<file path="src/rtl/rca_seq_ctrl.sv">
// rca_seq_ctrl: multi-cycle ripple-carry adder, one 17-bit slice per clock with a registered carry.
// Optional subtract mode (port i_sub) is enabled by defining RCA_SEQ_CTRL_SUB_EN.
module rca_seq_ctrl #(
    parameter int NUM_CHUNKS = 4,
    localparam int W = 17 * NUM_CHUNKS
) (
    input  logic         i_clk,
    input  logic         i_rst,
    input  logic         i_valid,
    output logic         o_ready,
    input  logic [W-1:0] i_add_term1,
    input  logic [W-1:0] i_add_term2,
`ifdef RCA_SEQ_CTRL_SUB_EN
    input  logic         i_sub,
`endif
    output logic         o_valid,
    input  logic         i_ready,
    output logic [W:0]   o_result,
    output logic         o_busy
);
    localparam int KW = $clog2(NUM_CHUNKS);
    localparam int LW = $clog2(W + 1);

    typedef enum logic [1:0] {IDLE, RUN, DONE} state_t;

    state_t          r_state, w_next;
    logic [W-1:0]    r_a, r_b;
    logic [W:0]      r_result;
    logic            r_carry;
    logic [KW-1:0]   r_k;
    logic            w_sub, w_accept, w_last;
    logic [LW-1:0]   w_lo;
    logic [17:0]     w_s;

`ifdef RCA_SEQ_CTRL_SUB_EN
    assign w_sub = i_sub;
`else
    assign w_sub = 1'b0;
`endif

    assign w_accept = i_valid && o_ready;
    assign w_last   = r_k == KW'(NUM_CHUNKS - 1);
    assign w_lo     = LW'(17 * r_k);
    assign w_s      = {1'b0, r_a[w_lo +: 17]} + {1'b0, r_b[w_lo +: 17]} + {17'b0, r_carry};
    assign o_ready  = r_state == IDLE;
    assign o_valid  = r_state == DONE;
    assign o_busy   = r_state != IDLE;
    assign o_result = r_result;

    always_comb begin
        w_next = r_state;
        case (r_state)
            IDLE:    w_next = i_valid ? RUN : IDLE;
            RUN:     w_next = w_last ? DONE : RUN;
            DONE:    w_next = i_ready ? IDLE : DONE;
            default: w_next = IDLE;
        endcase
    end

    always_ff @(posedge i_clk or posedge i_rst) begin
        if (i_rst) r_state <= IDLE;
        else       r_state <= w_next;
    end

    // Carry crosses slices only through r_carry, so each cycle sees a single 17-bit adder.
    always_ff @(posedge i_clk or posedge i_rst) begin
        if (i_rst) begin
            r_a      <= '0;
            r_b      <= '0;
            r_result <= '0;
            r_carry  <= 1'b0;
            r_k      <= '0;
        end else if (w_accept) begin
            r_a      <= i_add_term1;
            r_b      <= w_sub ? ~i_add_term2 : i_add_term2;
            r_result <= '0;
            r_carry  <= w_sub;
            r_k      <= '0;
        end else if (r_state == RUN) begin
            r_result[w_lo +: 17] <= w_s[16:0];
            r_carry              <= w_s[17];
            r_k                  <= w_last ? '0 : r_k + 1'b1;
            if (w_last) r_result[W] <= w_s[17];
        end
    end
endmodule

</file>
<file path="config.mk">
export PLATFORM = ihp-sg13g2
export DESIGN_NAME = rca_seq_ctrl
export DESIGN_NICKNAME = d
export VERILOG_FILES = /design/src/rtl/rca_seq_ctrl.sv
export SDC_FILE = /design/constraint.sdc
export NUM_CORES = 1
export LEC_CHECK = 0
export BUFFER_PORTS_ARGS = -buffer_cell sg13g2_buf_4
export CORE_ASPECT_RATIO = 1.2
export CORE_MARGIN = 20
export CORE_UTILIZATION = 61
export CTS_BUF_LIST = sg13g2_buf_2
export CTS_CLUSTER_DIAMETER = 60
export DETAILED_ROUTE_END_ITERATION = 8
export GPL_ROUTABILITY_DRIVEN = 0
export GPL_TIMING_DRIVEN = 0
export PLACE_DENSITY = 0.95
export SYNTH_ARGS = -nofsm -noshare
export SYNTH_HDL_FRONTEND = slang
export SYNTH_SLANG_ARGS = --single-unit
</file>
<file path="constraint.sdc">
create_clock -name i_clk -period 6.21 [get_ports i_clk]
set_input_delay 0.3105 -clock i_clk [delete_from_list [all_inputs] [get_ports i_clk]]
set_output_delay 0.3105 -clock i_clk [all_outputs]
set_load 0.005 [all_outputs]
</file>
==> impl_metrics.ini, run 1 <==
[sta]
setup_violations = 0
final_skew_ns = 0.0293
maxSlewHeadroom_pct = 82.8
final_critical_path_time_including_i_o_delays_and_setup_ns = 2.97
finalCritPeriodShare_pct = 47.8
grt_setup_unrepaired = false
timing.setup.tns_ns = 0
hold_viol_final = 0
worstMarginPinSlew_ns = 0.431
timing_max_transition_violations_final = 0
finalHoldWorstSlack_ns = 0.0789
number_of_max_fanout_violations_in_the_final_report = 0
timing.fmax_mhz = 337

[synthesis]
yosysSeqAreaShare_pct = 58.9
netlist_area_sq_mm = 0.0175
synthesis.area_per_instance_sq_um = 23.8
synthCells = 732
synth_seq_cells = 210
yosysWarnings = 1
post_synth_num_cell_types = 31
synth_fp_nets = 872

[cts]
clk_transition_reported_paths_ns = 0.10
cts-htree-levels = 2
postCtsHoldBufs = 0
clk-insertion-delay-late_ns = 0.42
cts_buffers = 32
clockBufferDepth = 3
cts_tree = built
cts_root_buf = buf_2
cts_setup_buffers = 0
cts-resized-gates = 0
cts.sink_count = 210

[floorplanning]
die_width_um = 194
floorplan.core_area_sq_mm = 0.0280
io_pins = 212
num_tap_cells = 0
fp-row-count = 48
chipHeight_um = 225
start_util_pct = 62.4
total_die_area_sq_mm = 0.0438

[global_routing]
grt_usage_pct = 12.0
largest_net_degree_at_the_start_of_global_routing = 9
grt_pass1_vias = 7328
globalRouteOverflowTotal = 0
antenna_found_initial = 0
grt_pass1_wl_um = 59300

[setup_path]
timing.reg2reg.worst_path_depth = 14
critPathMaxStageDelay_ns = 0.33
reg2reg_slack_ns = 3.24
critical_path_class = reg -> reg
family_of_cells_with_the_greatest_summed_delay_on_the_critical_path = buffers and inverters
worstPathMaxFanout = 8
critPathSlowestCell = buf_1
rr_endpoint = o_result[32]$_DFFE_PP0P_
cp_data_arrival_time_ns = 3.23
cp.buffers_inverters = 5
worst_setup_path_start_kind = flop
worstPathCellList = buf_16, buf_16, buf_1, buf_4, buf_1, mux4_1, xnor2_1, nor4_2, and3_1, a22oi_1, a221oi_1, o21ai_1, xnor2_1, o21ai_1
cp-end-kind = flop
timing.critical_path.required_ns = 6.46
reg2reg_from = r_k[0]$_DFFE_PP0P_

[layout]
stdcell_area_sq_mm = 0.0214
antenna_cells = 0
final_layout_size_suffix_gt1_share_pct = 24.5
final_layout_net_count = 1191
flow.area_growth_from_synthesis_pct = 22.5

[routing]
postRouteAntennaNets = 0
route.detailed.drc = 0
vias_per_cell = 6.66
avgRoutedWirePerCell_um = 38.1
wirelength_um = 40100
drt_first_pass_iters = 5
via_count = 7010
detail_route.iter0.violations = 484

[min_path]
hp-start = i_add_term1[21]
worstHoldEndpoint = r_a[21]$_DFFE_PP0P_
hold_path_depth = 2
worst_hold_path_type = in -> reg

[run]
max-cap-violations = 0

[placement]
detailedPlacementHpwl_um = 33400
place_area_sq_mm = 0.0211
port-buffer-count = 211

[status]
run_status = finished, final reports clean
## Yosys cell counts (all sizes together)
master,instances,area (sq um)
dfrbpq,210,10300
nor2b,3,27.2
a21oi,8,78.0
nor4,1,21.8
a221oi,6,87.1
xnor2,26,377
and2,14,127
or4,1,14.5
nor2,29,214
or3,2,25.4
nand2,47,341
inv,7,38.1
buf,50,510
nand2b,4,36.3
mux2,137,2490
or2,6,54.4
mux4,34,1300
and3,2,25.4
xor2,8,116
a21o,11,140
o21ai,78,708
nor3,3,27.2
a22oi,6,65.1
nand4,1,10.9
nand3,38,345
## cells by family after synthesis
group / share of synthesized area [%]
and+or+nand+nor: 7.28
xor gates and xnor gates: 2.83
buffers and inverters: 3.14
muxes: 21.7
DFF: 58.9
AOI/OAI and AO/OA: 6.17
## placed cells by master (no fill, tap or decap), drive strengths merged
master and instances:
nand2 47, xnor2 26, and2 14, xor2 8
and3 2, mux4 34, nor4 1, a21oi 8
buf 368, nand4 1, or4 1, nor2b 3
a221oi 6, nor3 3, or2 6, a22oi 6
nand3 38, dfrbpq 210, nor2 29, or3 2
a21o 11, o21ai 78, inv 10, mux2 137
nand2b 4
## flip-flops by register name (all words and copies together) (netlist names)
name      count
o_result     69
r_carry       1
r_k           2
r_a          68
r_b          68
r_state       2
## worst max path at each step
stage | endpoint | cells after the start | from | slack [ns]
after floorplan | o_result[0]$_DFFE_PP0P_ | 1 | i_rst | 2.13
after global placement | o_result[20]$_DFFE_PP0P_ | 2 | i_rst | 1.0
after detailed placement | o_result[32]$_DFFE_PP0P_ | 14 | r_k[0]$_DFFE_PP0P_ | 3.28
after global routing | o_result[32]$_DFFE_PP0P_ | 14 | r_k[0]$_DFFE_PP0P_ | 3.04
after CTS | o_result[32]$_DFFE_PP0P_ | 14 | r_k[0]$_DFFE_PP0P_ | 3.23
final | o_result[32]$_DFFE_PP0P_ | 14 | r_k[0]$_DFFE_PP0P_ | 3.24
## layer usage
metal / vias to the layer above / wire (um) / GRT usage (%)
Metal5: - / 0 / 0
Metal4: 0 / 1360 / 0.335
Metal3: 181 / 17400 / 18.1
Metal2: 3363 / 21300 / 31.2
Metal1: 3466 / - / -
## layout make-up
class / count / area (sq um)
inverters: 7 / 38.1
repair buffers: 285 / 3600
plain buffers: 50 / 510
clock inverters: 3 / 23.6
flip-flops and latches: 210 / 10300
multi-input cells: 465 / 6620
clock buffers: 33 / 299
fillers: 1030 / 6580
## through the flow
step                      std cells  util (%)  setup WS, ns
after global placement          943      73.4         0.999
after detailed placement       1017      75.3          3.28
after CTS                      1053      76.5          3.23
after global routing           1053      76.5          3.04
final                          1053      76.5          3.24
after floorplan                 732         -          2.13
Power of run 1 is left out: the tool's default activity adds up to more than one toggle a clock period on the data nets, which glitch-free logic cannot reach.
==> run 2: changes to the inputs <==
--- a/config.mk
+++ b/config.mk
@@ -8,13 +8,13 @@
 export BUFFER_PORTS_ARGS = -buffer_cell sg13g2_buf_4
 export CORE_ASPECT_RATIO = 1.2
 export CORE_MARGIN = 20
-export CORE_UTILIZATION = 61
+export CORE_UTILIZATION = 56
 export CTS_BUF_LIST = sg13g2_buf_2
 export CTS_CLUSTER_DIAMETER = 60
 export DETAILED_ROUTE_END_ITERATION = 8
 export GPL_ROUTABILITY_DRIVEN = 0
 export GPL_TIMING_DRIVEN = 0
-export PLACE_DENSITY = 0.95
+export PLACE_DENSITY = 0.93
 export SYNTH_ARGS = -nofsm -noshare
 export SYNTH_HDL_FRONTEND = slang
 export SYNTH_SLANG_ARGS = --single-unit
==> constraint.sdc (replaced) <==
create_clock -name i_clk -period 2.9 [get_ports i_clk]
set_input_delay 0.145 -clock i_clk [delete_from_list [all_inputs] [get_ports i_clk]]
set_output_delay 0.145 -clock i_clk [all_outputs]
set_load 0.005 [all_outputs]
==> impl_metrics.ini, run 2 (synthesized netlist as in run 1, its figures left out) <==
[setup_path]
worstPathCellList = buf_8, buf_4, buf_1, mux4_1, nand2_1, and3_2, a221oi_1, a221oi_1, a21o_1, o21ai_1, xnor2_1, o21ai_1
cp-end-kind = flop
worst_setup_path_start_kind = flop
cp_data_arrival_time_ns = 3.04
worstPathMaxFanout = 8
critical_path_class = reg -> reg
critical_path_depth = 12
family_of_cells_with_the_greatest_summed_delay_on_the_critical_path = compound AO/OA/AOI/OAI gates
timing.reg2reg.worst_path_depth = 12
critPathMaxStageDelay_ns = 0.34
timing.critical_path.required_ns = 3.18
critPathSlowestCell = buf_1
cp.buffers_inverters = 3

[sta]
hold_viol_final = 0
setup_violations = 0
timing.setup.tns_ns = 0
maxSlewHeadroom_pct = 83.3
final_skew_ns = 0.0612
timing_max_transition_violations_final = 0
final_critical_path_time_including_i_o_delays_and_setup_ns = 2.76
number_of_max_fanout_violations_in_the_final_report = 0
worstMarginPinSlew_ns = 0.418
timing.fmax_mhz = 363
grt_setup_unrepaired = false
finalCritPeriodShare_pct = 95.1

[routing]
detail_route.iter0.violations = 625
route.detailed.drc = 0
drt_first_pass_iters = 4
wirelength_um = 49600
vias_per_cell = 6.92
avgRoutedWirePerCell_um = 41.7
via_count = 8232
postRouteAntennaNets = 0

[global_routing]
largest_net_degree_at_the_start_of_global_routing = 9
grt_pass1_wl_um = 71300
antenna_found_initial = 0
grt_usage_pct = 13.8
globalRouteOverflowTotal = 0
grt_pass1_vias = 8378

[floorplanning]
chipHeight_um = 233
fp-row-count = 50
io_pins = 212
die_width_um = 201
start_util_pct = 57.4
total_die_area_sq_mm = 0.0470
floorplan.core_area_sq_mm = 0.0304
num_tap_cells = 0

[cts]
cts_tree = built
clk-insertion-delay-late_ns = 0.44
cts_buffers = 32
clockBufferDepth = 3
cts-htree-levels = 2
cts.sink_count = 210
cts_root_buf = buf_2
clk_transition_reported_paths_ns = 0.09

[placement]
detailedPlacementHpwl_um = 33300
port-buffer-count = 211

[layout]
final_layout_net_count = 1329
flow.area_growth_from_synthesis_pct = 35.4
largest_reg_flops = 69
layout_commonest_cell = buf_4
antenna_cells = 0
layout_common_cells = buf_4 (215), dfrbpq_1 (210), mux2_1 (137), dlygate4sd3_1 (137), buf_1 (113)
final_layout_size_suffix_gt1_share_pct = 22.0

[min_path]
hold_path_depth = 3
worst_hold_path_type = in -> reg

[run]
max-cap-violations = 0

[status]
run_status = finished, final reports clean
## run 2: cell type report
class	instances	area, sq um
clock inverters	2	16.3
fillers	990	6760
inverters	7	39.9
clock buffers	33	299
multi-input cells	465	6620
flip-flops and latches	210	10300
plain buffers	50	510
repair buffers	423	5860
## run 2: layer usage
layer / part of all wire (%) / wire length (um) / track usage (%) / vias to the layer above
Metal2: 53 / 26300 / 36.0 / 4059
Metal5: 0.0061 / 3 / 0 / -
Metal1: - / - / - / 3744
Metal3: 39 / 19400 / 18.9 / 425
Metal4: 7.7 / 3840 / 2.03 / 4
## run 2: worst paths after layout
| path | slack [ns] | to | startpoint |
|---|---|---|---|
| setup / recovery | 0.14 | o_result[33]$_DFFE_PP0P_ | r_k[1]$_DFFE_PP0P_ |
| hold / removal | 0.06 | r_state[0]$_DFF_PP0_ | i_valid |
| setup reg to reg | 0.14 | o_result[33]$_DFFE_PP0P_ | r_k[1]$_DFFE_PP0P_ |
| hold reg to reg | 0.30 | o_result[20]$_DFFE_PP0P_ | o_result[20]$_DFFE_PP0P_ |
| max in group asynchronous | 1.97 | o_result[16]$_DFFE_PP0P_ | i_rst |
| min in group asynchronous | 0.25 | r_a[34]$_DFFE_PP0P_ | i_rst |
## run 2: worst register-to-register path: cells and delay by family (launching register included)
kind / cells / stage delay, ns
AND/OR/NAND/NOR: 2 / 0.35
AO/OA/AOI/OAI: 5 / 0.99
buffers and inverters: 3 / 0.54
flip-flops: 1 / 0.21
XOR/XNOR: 1 / 0.26
multiplexers: 1 / 0.29
## run 2: timing repair
item / 4_1_cts / 5_1_grt
resized for setup: 1 / 4
hold endpoints to repair: 137 / 0
setup endpoints to repair: 8 / 22
pin swaps: 0 / 2
hold buffers: 137 / 0
setup buffers: 0 / 1
## run 2: per-stage QoR
step | utilization, % | setup WS, ns | std cells | hold slack [ns] | instance area (sq um)
3_3_place_gp | 67.5 | 0.0809 | 943 | 0.274 | 20500
5_1_grt | 77.8 | 0.00694 | 1190 | 0.0507 | 23600
2_1_floorplan | - | 0.742 | 732 | 0.270 | 17500
3_5_place_dp | 69.3 | -0.00568 | 1017 | 0.279 | 21100
6_report | 77.8 | 0.142 | 1190 | 0.0570 | 23600
4_1_cts | 77.7 | 0.0952 | 1189 | 0.0418 | 23600
Power of run 2 is left out for the same reason.
==> run 3: changes to the inputs <==
--- a/config.mk
+++ b/config.mk
@@ -6,7 +6,6 @@
 export NUM_CORES = 1
 export LEC_CHECK = 0
 export BUFFER_PORTS_ARGS = -buffer_cell sg13g2_buf_4
-export CORE_ASPECT_RATIO = 1.2
 export CORE_MARGIN = 20
 export CORE_UTILIZATION = 56
 export CTS_BUF_LIST = sg13g2_buf_2
==> impl_metrics.ini, run 3 (synthesized netlist as in run 1, its figures left out) <==
[setup_path]
reg2reg_slack_ns = 0.22
timing.reg2reg.worst_path_depth = 12
critPathSlowestCell = mux4_1
worst_setup_path_start_kind = flop
timing.critical_path.required_ns = 3.20
family_of_cells_with_the_greatest_summed_delay_on_the_critical_path = compound AO/OA/AOI/OAI gates
critPathMaxStageDelay_ns = 0.40
worstPathCellList = buf_8, buf_8, buf_1, mux4_1, nand2_1, and3_2, a221oi_1, a221oi_1, o21ai_1, a21oi_1, xnor2_1, o21ai_1
rr_endpoint = o_result[30]$_DFFE_PP0P_
critical_path_class = reg -> reg
cp-end-kind = flop
worstPathMaxFanout = 8
cp.buffers_inverters = 3
reg2reg_from = r_k[1]$_DFFE_PP0P_
cp_data_arrival_time_ns = 2.98

[sta]
number_of_max_fanout_violations_in_the_final_report = 0
grt_setup_unrepaired = false
maxSlewHeadroom_pct = 82.8
setup_violations = 0
timing.fmax_mhz = 373
final_skew_ns = 0.0320
final_critical_path_time_including_i_o_delays_and_setup_ns = 2.68
finalCritPeriodShare_pct = 92.4
worstMarginPinSlew_ns = 0.432
timing_max_transition_violations_final = 0
hold_viol_final = 0
timing.setup.tns_ns = 0

[placement]
detailedPlacementHpwl_um = 32800
port-buffer-count = 211

[global_routing]
grt_usage_pct = 13.4
antenna_found_initial = 0
grt_pass1_wl_um = 70600
globalRouteOverflowTotal = 0
grt_pass1_vias = 8339
largest_net_degree_at_the_start_of_global_routing = 9

[layout]
multi_input_area_sq_mm = 0.00662
flow.area_growth_from_synthesis_pct = 35.6
layout_commonest_cell = buf_4
final_layout_net_count = 1331
largest_reg_flops = 69
utilization_pct = 77.3
antenna_cells = 0
final.fill_count = 986
final_layout_size_suffix_gt1_share_pct = 22.2
layout_common_cells = buf_4 (214), dfrbpq_1 (210), dlygate4sd3_1 (138)
sequential_cell_area_sq_mm = 0.0103

[min_path]
hold_path_depth = 3
hp-start = i_add_term1[23]
worstHoldEndpoint = r_a[23]$_DFFE_PP0P_
worst_hold_path_type = in -> reg

[routing]
via_count = 8197
vias_per_cell = 6.87
detail_route.iter0.violations = 557
wirelength_um = 48600
avgRoutedWirePerCell_um = 40.7
postRouteAntennaNets = 0
drt_first_pass_iters = 4
route.detailed.drc = 0

[floorplanning]
num_tap_cells = 0
die_width_um = 217
fp-row-count = 46
floorplan.core_area_sq_mm = 0.0306
chipHeight_um = 217
io_pins = 212
start_util_pct = 57.0
total_die_area_sq_mm = 0.0469

[status]
run_status = finished, final reports clean

[cts]
cts_tree = built
clk_transition_reported_paths_ns = 0.12
cts_root_buf = buf_2
clk-insertion-delay-late_ns = 0.45
cts.sink_count = 210
cts_buffers = 33
cts-htree-levels = 2
clockBufferDepth = 3

[run]
max-cap-violations = 0
run 3: final cells by class:
| class | count | share of cell area, % |
|---|---|---|
| repair buffers | 424 | 24.8 |
| flip-flops and latches | 210 | 43.5 |
| plain buffers | 50 | 2.15 |
| clock inverters | 5 | 0.199 |
| clock buffers | 33 | 1.26 |
| multi-input cells | 465 | 28.0 |
| inverters | 7 | 0.169 |
run 3: tightest hold or removal path: cells and delay by family:
kind,cells,cell delay [ns]
buf+inv,2,0.44
mux,1,0.11
run 3: how the worst max path moves through the flow:
stage,cells past startpoint,startpoint,slack [ns],endpoint
3_5_place_dp,14,r_k[0]$_DFFE_PP0P_,0.001,o_result[33]$_DFFE_PP0P_
6_report,12,r_k[1]$_DFFE_PP0P_,0.22,o_result[30]$_DFFE_PP0P_
5_1_grt,15,r_k[1]$_DFFE_PP0P_,0.04,o_result[17]$_DFFE_PP0P_
3_3_place_gp,2,i_rst,0.06,o_result[54]$_DFFE_PP0P_
4_1_cts,14,r_k[0]$_DFFE_PP0P_,0.16,o_result[33]$_DFFE_PP0P_
2_1_floorplan,1,i_rst,0.74,o_result[0]$_DFFE_PP0P_
run 3: timing repair:
action | in CTS | in global routing
endpoints found under the setup margin | 5 | 9
hold buffers | 138 | 0
setup buffers | 0 | 1
pin swaps | 0 | 1
endpoints found under the hold margin | 138 | 0
resized for setup | 1 | 1
run 3: per-stage QoR:
step / cell area [sq um] / instances / setup slack [ns] / hold WS (ns)
finish: 23700 / 1194 / 0.221 / 0.264
global route: 23700 / 1194 / 0.0421 / 0.218
CTS: 23700 / 1193 / 0.161 / 0.266
detailed placement: 21100 / 1017 / 0.00111 / 0.278
global placement: 20500 / 943 / 0.0610 / 0.275
floorplan: 17500 / 732 / 0.742 / 0.270
run 3: layer usage:
metal / GRT usage (%) / up-vias / wire [um]
Metal4: 1.32 / 2 / 3190
Metal3: 19.7 / 411 / 20500
Metal2: 34.5 / 4035 / 24900
Metal5: 0 / - / 4
Metal1: - / 3749 / -
Power of run 3 is left out for the same reason.
